File: src/rtl/atm_controller_param.sv
// atm_controller_param: ATM session controller (PIN entry with attempt lockout, deposit/withdrawal on an internal balance)
// Ports: clk, rst (async, active-low); inputs tarjeta_recibida, cancelar, tipo_trans, digito_stb/digito, monto_stb/monto;
// registered outputs balance_actualizado, entregar_dinero, pin_incorrecto, advertencia, bloqueo,
// fondos_insuficientes, monto_invalido, tiempo_agotado, sesion_activa, saldo.
module atm_controller_param #(
  parameter int unsigned PIN_DIGITS = 4,
  parameter logic [31:0] PIN_CORRECTO = 32'h0000_4756,
  parameter int unsigned MAX_INTENTOS = 3,
  parameter int unsigned BALANCE_W = 64,
  parameter int unsigned MONTO_W = 32,
  parameter logic [BALANCE_W-1:0] BALANCE_INICIAL = 4500,
  parameter logic [BALANCE_W-1:0] LIMITE_RETIRO = 2000,
  parameter int unsigned TIMEOUT_CICLOS = 1000
) (
  input  logic                 clk,
  input  logic                 rst,
  input  logic                 tarjeta_recibida,
  input  logic                 cancelar,
  input  logic                 tipo_trans,
  input  logic                 digito_stb,
  input  logic [3:0]           digito,
  input  logic                 monto_stb,
  input  logic [MONTO_W-1:0]   monto,
  output logic                 balance_actualizado,
  output logic                 entregar_dinero,
  output logic                 pin_incorrecto,
  output logic                 advertencia,
  output logic                 bloqueo,
  output logic                 fondos_insuficientes,
  output logic                 monto_invalido,
  output logic                 tiempo_agotado,
  output logic                 sesion_activa,
  output logic [BALANCE_W-1:0] saldo
);
  localparam int unsigned PW = 4 * PIN_DIGITS;
  localparam int unsigned CW = $clog2(PIN_DIGITS + 1);
  localparam int unsigned IW = $clog2(MAX_INTENTOS + 1);
  typedef enum logic [2:0] {ESPERA, PIN, EVAL, TRANS, BLOQUEO} state_t;
  state_t state, state_n;
  logic [IW-1:0] intentos, intentos_n, int_inc;
  logic [CW-1:0] cnt, cnt_n;
  logic [PW-1:0] pin_reg, pin_n;
  logic [31:0] timer, timer_n, tick;
  logic [BALANCE_W-1:0] saldo_n, m;
  logic [BALANCE_W:0] sum;
  logic tout, adv_n, bloq_n, bal_n, ent_n, pinc_n, fon_n, inv_n, tag_n, ses_n;
  always_comb begin
    state_n = state;
    intentos_n = intentos;
    cnt_n = cnt;
    pin_n = pin_reg;
    timer_n = timer;
    saldo_n = saldo;
    adv_n = advertencia;
    bloq_n = bloqueo;
    bal_n = 1'b0;
    ent_n = 1'b0;
    pinc_n = 1'b0;
    fon_n = 1'b0;
    inv_n = 1'b0;
    tag_n = 1'b0;
    int_inc = intentos + 1'b1;
    tick = timer + 32'd1;
    tout = (TIMEOUT_CICLOS != 0) && (tick == TIMEOUT_CICLOS);
    m = BALANCE_W'(monto);
    sum = {1'b0, saldo} + {1'b0, m};
    case (state)
      ESPERA: if (tarjeta_recibida) begin
        state_n = PIN;
        cnt_n = '0;
        pin_n = '0;
        timer_n = '0;
      end
      PIN: if (cancelar) begin
        state_n = ESPERA;
        adv_n = 1'b0;
      end else if (digito_stb && digito <= 4'd9) begin
        pin_n = PW'({pin_reg, digito});
        cnt_n = cnt + 1'b1;
        timer_n = '0;
        if (cnt == CW'(PIN_DIGITS - 1)) state_n = EVAL;
      end else if (tout) begin
        state_n = ESPERA;
        tag_n = 1'b1;
        adv_n = 1'b0;
      end else timer_n = tick;
      EVAL: if (cancelar) begin
        state_n = ESPERA;
        adv_n = 1'b0;
      end else if (pin_reg == PIN_CORRECTO[PW-1:0]) begin
        state_n = TRANS;
        intentos_n = '0;
        adv_n = 1'b0;
        timer_n = '0;
      end else begin
        intentos_n = int_inc;
        pinc_n = 1'b1;
        cnt_n = '0;
        timer_n = '0;
        state_n = (int_inc == IW'(MAX_INTENTOS)) ? BLOQUEO : PIN;
        bloq_n = (int_inc == IW'(MAX_INTENTOS));
        if (int_inc == IW'(MAX_INTENTOS - 1)) adv_n = 1'b1;
      end
      TRANS: if (cancelar) begin
        state_n = ESPERA;
        adv_n = 1'b0;
      end else if (monto_stb) begin
        state_n = ESPERA;
        if (m == '0) inv_n = 1'b1;
        else if (!tipo_trans) begin
          inv_n = sum[BALANCE_W];
          bal_n = !sum[BALANCE_W];
          saldo_n = sum[BALANCE_W] ? saldo : sum[BALANCE_W-1:0];
        end else if (m > LIMITE_RETIRO) inv_n = 1'b1;
        else if (m > saldo) fon_n = 1'b1;
        else begin
          saldo_n = saldo - m;
          ent_n = 1'b1;
          bal_n = 1'b1;
        end
      end else if (tout) begin
        state_n = ESPERA;
        tag_n = 1'b1;
        adv_n = 1'b0;
      end else timer_n = tick;
      default: ;
    endcase
    ses_n = (state_n == PIN) || (state_n == EVAL) || (state_n == TRANS);
  end
  always_ff @(posedge clk or negedge rst) begin
    if (!rst) begin
      state <= ESPERA;
      intentos <= '0;
      cnt <= '0;
      pin_reg <= '0;
      timer <= '0;
      saldo <= BALANCE_INICIAL;
      advertencia <= 1'b0;
      bloqueo <= 1'b0;
      balance_actualizado <= 1'b0;
      entregar_dinero <= 1'b0;
      pin_incorrecto <= 1'b0;
      fondos_insuficientes <= 1'b0;
      monto_invalido <= 1'b0;
      tiempo_agotado <= 1'b0;
      sesion_activa <= 1'b0;
    end else begin
      state <= state_n;
      intentos <= intentos_n;
      cnt <= cnt_n;
      pin_reg <= pin_n;
      timer <= timer_n;
      saldo <= saldo_n;
      advertencia <= adv_n;
      bloqueo <= bloq_n;
      balance_actualizado <= bal_n;
      entregar_dinero <= ent_n;
      pin_incorrecto <= pinc_n;
      fondos_insuficientes <= fon_n;
      monto_invalido <= inv_n;
      tiempo_agotado <= tag_n;
      sesion_activa <= ses_n;
    end
  end
endmodule

File: config.mk
export PLATFORM = asap7
export DESIGN_NAME = atm_controller_param
export DESIGN_NICKNAME = d
export VERILOG_FILES = /design/src/rtl/atm_controller_param.sv
export SDC_FILE = /design/constraint.sdc
export NUM_CORES = 1
export LEC_CHECK = 0
export ABC_AREA = 1
export BUFFER_PORTS_ARGS = -buffer_cell BUFx2_ASAP7_75t_R
export CAP_MARGIN = 10
export CORE_ASPECT_RATIO = 1.25
export CORE_UTILIZATION = 25
export CORNER = WC
export CTS_CLUSTER_DIAMETER = 50
export DETAILED_ROUTE_END_ITERATION = 16
export GPL_TIMING_DRIVEN = 0
export MAX_ROUTING_LAYER = M5
export PLACE_DENSITY_LB_ADDON = 0.1
export SYNTH_ARGS = -nofsm -noshare
export SYNTH_HDL_FRONTEND = slang
export SYNTH_SLANG_ARGS = --single-unit
File: constraint.sdc
# times in ps, capacitances in fF
create_clock -name clk -period 1890 [get_ports clk]
set_input_delay 378 -clock clk [delete_from_list [all_inputs] [get_ports clk]]
set_output_delay 378 -clock clk [all_outputs]
set_load 1 [all_outputs]
# After elaboration in Yosys (flattened, before gate mapping)
# Index checks and enable logic that the tools add are counted.
[totals] ram_bits=0 latch_bits=0 reg_bits=129 mem_count=0 rom_bits=0 elab_cells=144 in_bits=43 output_inout_bits=73
[classes] bitwise=3 n_mul=0 n_shift=0 add_sub_neg=5 n_lt_le_gt_ge=3 div_mod_pow=0 n_reduce_logical=17 muxes=77 n_eq_ne=24
[op_table] cell="64-bit two-way mux" count=4
[op_table] cell="32-bit two-way mux" count=7
[op_table] cell="32-bit one-hot mux with 4 select lines" count=1
[op_table] cell="64-bit by 32-bit adder with 65-bit output" count=1
[op_table] cell="32-bit by 64-bit greater-than comparator with 1-bit output" count=1
[op_table] cell="64-bit by 32-bit subtractor with 64-bit output" count=1
[op_table] cell="16-bit two-way mux" count=3
[op_table] cell="3-bit two-way mux" count=15
[op_table] cell="1-bit two-way mux" count=41
[op_table] cell="32-bit by 1-bit adder with 32-bit output (second input constant)" count=1
[op_table] cell="32-bit by 10-bit equality test with 1-bit output (second input constant)" count=1
[op_table] cell="32-bit by 11-bit greater-than comparator with 1-bit output (second input constant)" count=1
[op_table] cell="32-bit zero test" count=1
[op_table] cell="16-bit one-hot mux with 2 select lines" count=1
[op_table] cell="2-bit inequality test (second input constant)" count=10
[op_table] cell="16-bit by 15-bit equality test with 1-bit output (second input constant)" count=1
[op_table] cell="3-bit by 2-bit equality test with 1-bit output (second input constant)" count=5
[op_table] cell="3-bit one-hot mux with 4 select lines" count=1
[op_table] cell="6-bit AND reduction" count=2
[op_table] cell="3-bit one-hot mux with 3 select lines" count=1
[op_table] cell="4-bit AND reduction" count=2
[op_table] cell="7-bit AND reduction" count=1
[op_table] cell="3-bit by 1-bit equality test with 1-bit output (second input constant)" count=2
[op_table] cell="3-bit inequality test (second input constant)" count=2
[op_table] cell="other kinds (18)" count=23

# Logic depth before layout (Yosys ltp)
[depth] word_depth=9 mapped_depth=17 mapped_depth_nobuf=16

# Least setup slack after synthesis
# OpenSTA, ideal clock, no wires.
[synth_timing] kind="in2reg" startpoint="input port monto[13]" endpoint="register saldo[45]" stages=14 slack_ps=953.8 setup_time_ps=34.7 arrival_ps=901.5 t_required_ps=1855.3 n_path_buf=2 cell_sequence="BUFx2 -> XOR2x2 -> NOR2x1 -> AND2x2 -> NAND2x1 -> NOR2x1 -> NAND2x1 -> AOI21x1 -> OAI21x1 -> NAND3x2 -> NAND2x2 -> BUFx4f -> OAI21x1 -> XOR2x2"
[synth_between] elab_chain_len=4 elab_cells_between_ends=14 classes_between="add/sub: 2; order compare: 2; eq/ne: 3; mux: 4; bitwise: 1; reduce/logical: 2"
[synth_lines] item="from (decl)" line="23" rtl="input logic [MONTO_W-1:0] monto,"
[synth_lines] item="64-bit by 32-bit subtractor with 64-bit output" line="117" rtl="saldo_n = saldo - m;"
[synth_lines] item="64-bit two-way mux" line="115" rtl="else if (m > saldo) fon_n = 1'b1;"
[synth_lines] item="64-bit two-way mux" line="114" rtl="end else if (m > LIMITE_RETIRO) inv_n = 1'b1;"
[synth_lines] item="64-bit two-way mux" line="110" rtl="else if (!tipo_trans) begin"
[synth_lines] item="to (signal assigned)" line="153" rtl="saldo <= saldo_n;"
[synth_lines] item="to (decl)" line="33" rtl="output logic [BALANCE_W-1:0] saldo"
# Parallel ways exist; a longest one is shown, timed or not. The select of a mux whose other input is x is not followed.
# A chain may end at the register's enable or synchronous reset.

# Final worst setup path
[layout_timing] startpoint="input port monto[0]" endpoint="register saldo[26]"
# The elaborated chain is that of the path after synthesis.

==> flow_summary.toml <==
[outcome]
status = "complete, no violations"

[worst_setup_path]
r2r-end = "saldo[28]$_DFFE_PN0P_"
critical_path_class = "primary input to flop"
end_kind = "flop"
cp.required_ps = 1962
cp.arrival_ps = 1078
rr_worst_depth = 17
start_kind = "primary input"
path_max_fanout = 10
reg2reg_from = "saldo[1]$_DFFE_PN0P_"
rrSetupSlack_ps = 1040

[die]
fp-row-count = 117
floorplan.initialDensity = 0.252
chipHeight_um = 33.8
ios = 116
die-area_um2 = 927
core_area_um2 = 802
die_w_um = 27.4

[min_path]
min_path_cells = 1
min_from = "cnt[1]$_DFFE_PN0P_"
hold_path.class = "flop to flop"
hold_path_end = "cnt[1]$_DFFE_PN0P_"

[synth]
syn_inst = 1796
yosysTopAreaCell = "DFFASRHQNx1"
yosysTopAreaCellShare = 0.242
synthDistinctLibCells = 41
syn_area_um2 = 202
synth_area_leaders = "DFFASRHQNx1, NOR2x1, NAND2x1, INVx1, XOR2x2"
ys_warn_count = 1
yosysSeqAreaShare = 0.242
ys_ff_latch = 129
syn_avg_cell_area_um2 = 0.113

[power]
seqPwrFrac = 0.174
pwr-share-clk = 0.201
cellLeakagePower_nw = 2460
p_sw_frac = 0.466
ir_drop_mv = 0.758
power.internal_uw = 237
switchingPower_uw = 209
p_per_area_nw_per_um2 = 1930
comb_power_share = 0.625

[routing]
wl_m2_um = 2370
viasPerCell = 6.67
route.detailed.drc = 0
routed_wl_um = 6350
wl_per_cell_um = 2.69
ant_nets = 0
drt-initial-drc-count = 249
m4_wirelength_um = 256
m3WireLength_um = 3600
drtPass1Iterations = 7
vias = 15700

[clock_tree]
clock-sinks = 129
htreeDepth = 4
cts.clk_slew.worst_paths_ps = 19
cts_tree = "done"
cts_root_buffer = "BUFx8"
cts_made_buffers = 17
post-cts-setup-buffers = 0
clockBufferDepth = 2
clk_latency_ps = 132
cts.hold.buffers_added = 0
cts_resized = 0

[global_routing]
gr-total-overflow = 0
grt_pass1_vias = 14700
grt_use_total = 0.107
grt_pass1_wl_um = 9090
grt_max_degree = 52

[sta]
worst_pin_slew_ps = 201
finalHoldViolations = 0
setup_viol = 0
maxSlewHeadroom = 0.373
finalMaxSlewViolations = 0
max_freq_mhz = 994
fin_setup_tns_ps = 0
finClkSkew_ps = 24.1
fin_ws_ps = 884
fin_crit_sh = 0.532
rsz0062_at_grt = "no"
post-route-min-period_ps = 1006

[cells_and_area]
drive_gt1_frac = 0.236
layout.nets = 2097
antenna_cells = 0
largest_reg_flops = 64
syn_to_final_growth_pct = 14.9

[job]
drv_cap = 0

[placed_design]
dpl.hpwl_um = 5340
io_buffer_count = 107
place_ws_ps = 777
routabilityCongestion = 0.653
==> layout make-up <==
class,instances,area (µm²)
tie,129,5.64
buffer,64,5.06
sequential,129,48.9
multi-input combinational,1280,134
timing repair buffer,109,8.75
clock inverter,9,1.08
clock buffer,23,6.18
inverter,322,14.2
tap,293,8.54
fill,3990,569
==> stage by stage <==
| stage | std cells | instance area, µm² | hold slack (ps) | power [mW] | util |
|---|---|---|---|---|---|
| floorplan | 1924 | 208 | 82.4 | 0.309 | - |
| global placement | 2324 | 224 | 84.4 | 0.361 | 0.280 |
| detailed placement | 2326 | 225 | 85.7 | 0.361 | 0.281 |
| CTS | 2358 | 232 | 85.8 | 0.454 | 0.290 |
| global route | 2358 | 232 | 87.4 | 0.470 | 0.290 |
| finish | 2358 | 232 | 84.4 | 0.449 | 0.290 |
==> worst max-delay path, stage by stage <==
cell,delay [ps]
BUFx2,34
NAND2x1,31
INVx1,25
FAx1,55
NAND2x1,26
AO21x1,43
NOR2x1,28
OAI21x1,32
AOI21x1,37
OAI21x1,28
AOI21x1,38
OAI21x1,75
NAND2x2,88
BUFx6f,60
BUFx6f,43
OAI21x1,26
OAI21x1,15
==> worst max-delay path by stage <==
stage,from,endpoint
3_3_place_gp,monto[0],saldo[26]$_DFFE_PN0P_
6_report,monto[0],saldo[26]$_DFFE_PN0P_
4_1_cts,monto[0],saldo[63]$_DFFE_PN0P_
2_1_floorplan,monto[13],saldo[45]$_DFFE_PN0P_
5_1_grt,monto[0],saldo[26]$_DFFE_PN0P_
3_5_place_dp,monto[0],saldo[26]$_DFFE_PN0P_
==> cells by family after synthesis <==
group	count (synthesis)	synth area share
compound gates	446	0.241
xor+xnor	114	0.0907
fa+ha+maj	13	0.00916
buf+inv	386	0.0952
flops	129	0.242
other cells	1	0.000216
simple gates	707	0.322
==> power by group through the flow <==
stage	combinational, mW	sequential, mW	clock, mW
final	0.280	0.0778	0.0903
after global routing	0.296	0.0788	0.0957
after CTS	0.283	0.0780	0.0925
after detailed placement	0.282	0.0789	0
after global placement	0.282	0.0791	0
after floorplan	0.232	0.0774	0
==> layout by cell type, fill, tap and decap left out, drive strengths merged <==
cell and n:
AND5 10, AO22 23, OAI21 116, AND4 36, OA211 4, INV 330, AO221 2, OA21 35
FA 2, CKINVDC 1, OR3 10, XNOR2 28, AOI21 112, AND3 85, OAI22 16, AOI211 1
NAND2 192, OR4 8, BUF 196, AOI22 2, NAND3 19, XOR2 86, OR2 6, NOR3 6
NOR2 229, MAJ 11, AO21 125, AND2 106, DFFASRHQN 129, AO32 10, TIEHI 129
==> synth_stat cells <==
| cell type | count |
|---|---|
| OA211x2 | 4 |
| AO221x1 | 2 |
| MAJx2 | 11 |
| AO22x1 | 23 |
| XOR2x1 | 1 |
| NAND2x2 | 3 |
| OR4x1 | 8 |
| NAND3x1 | 18 |
| DFFASRHQNx1 | 129 |
| AND2x2 | 105 |
| BUFx4f | 1 |
| INVx3 | 1 |
| OR3x1 | 10 |
| INVx2 | 5 |
| AND5x1 | 10 |
| XOR2x2 | 85 |
| BUFx3 | 14 |
| TIEHIx1 | 1 |
| AOI211x1 | 1 |
| OAI21x1 | 116 |
| NOR2x2 | 1 |
| XNOR2x1 | 3 |
| AO32x1 | 10 |
| AO21x1 | 125 |
| XNOR2x2 | 25 |
| AND2x4 | 1 |
| OAI22x1 | 16 |
| NAND3x2 | 1 |
| AOI22x1 | 2 |
| AND3x1 | 85 |
| NAND2x1 | 189 |
| BUFx2 | 47 |
| AND4x1 | 36 |
| OR2x2 | 6 |
| NOR3x1 | 6 |
| OA21x2 | 35 |
| FAx1 | 2 |
| AOI21x1 | 112 |
| NOR2x1 | 228 |
| BUFx6f | 2 |
| INVx1 | 316 |
==> metal layers <==
metal  global-route usage  vias to the layer above  part of all wire
M7                      -                        -                 0
M1                      -                     6150                 -
M6                      -                        0                 0
M5                 0.0162                        0             0.020
M2                  0.163                     8969              0.37
M4                 0.0165                       88             0.040
M3                  0.197                      514              0.57
(Power assumes the default switching activity.)
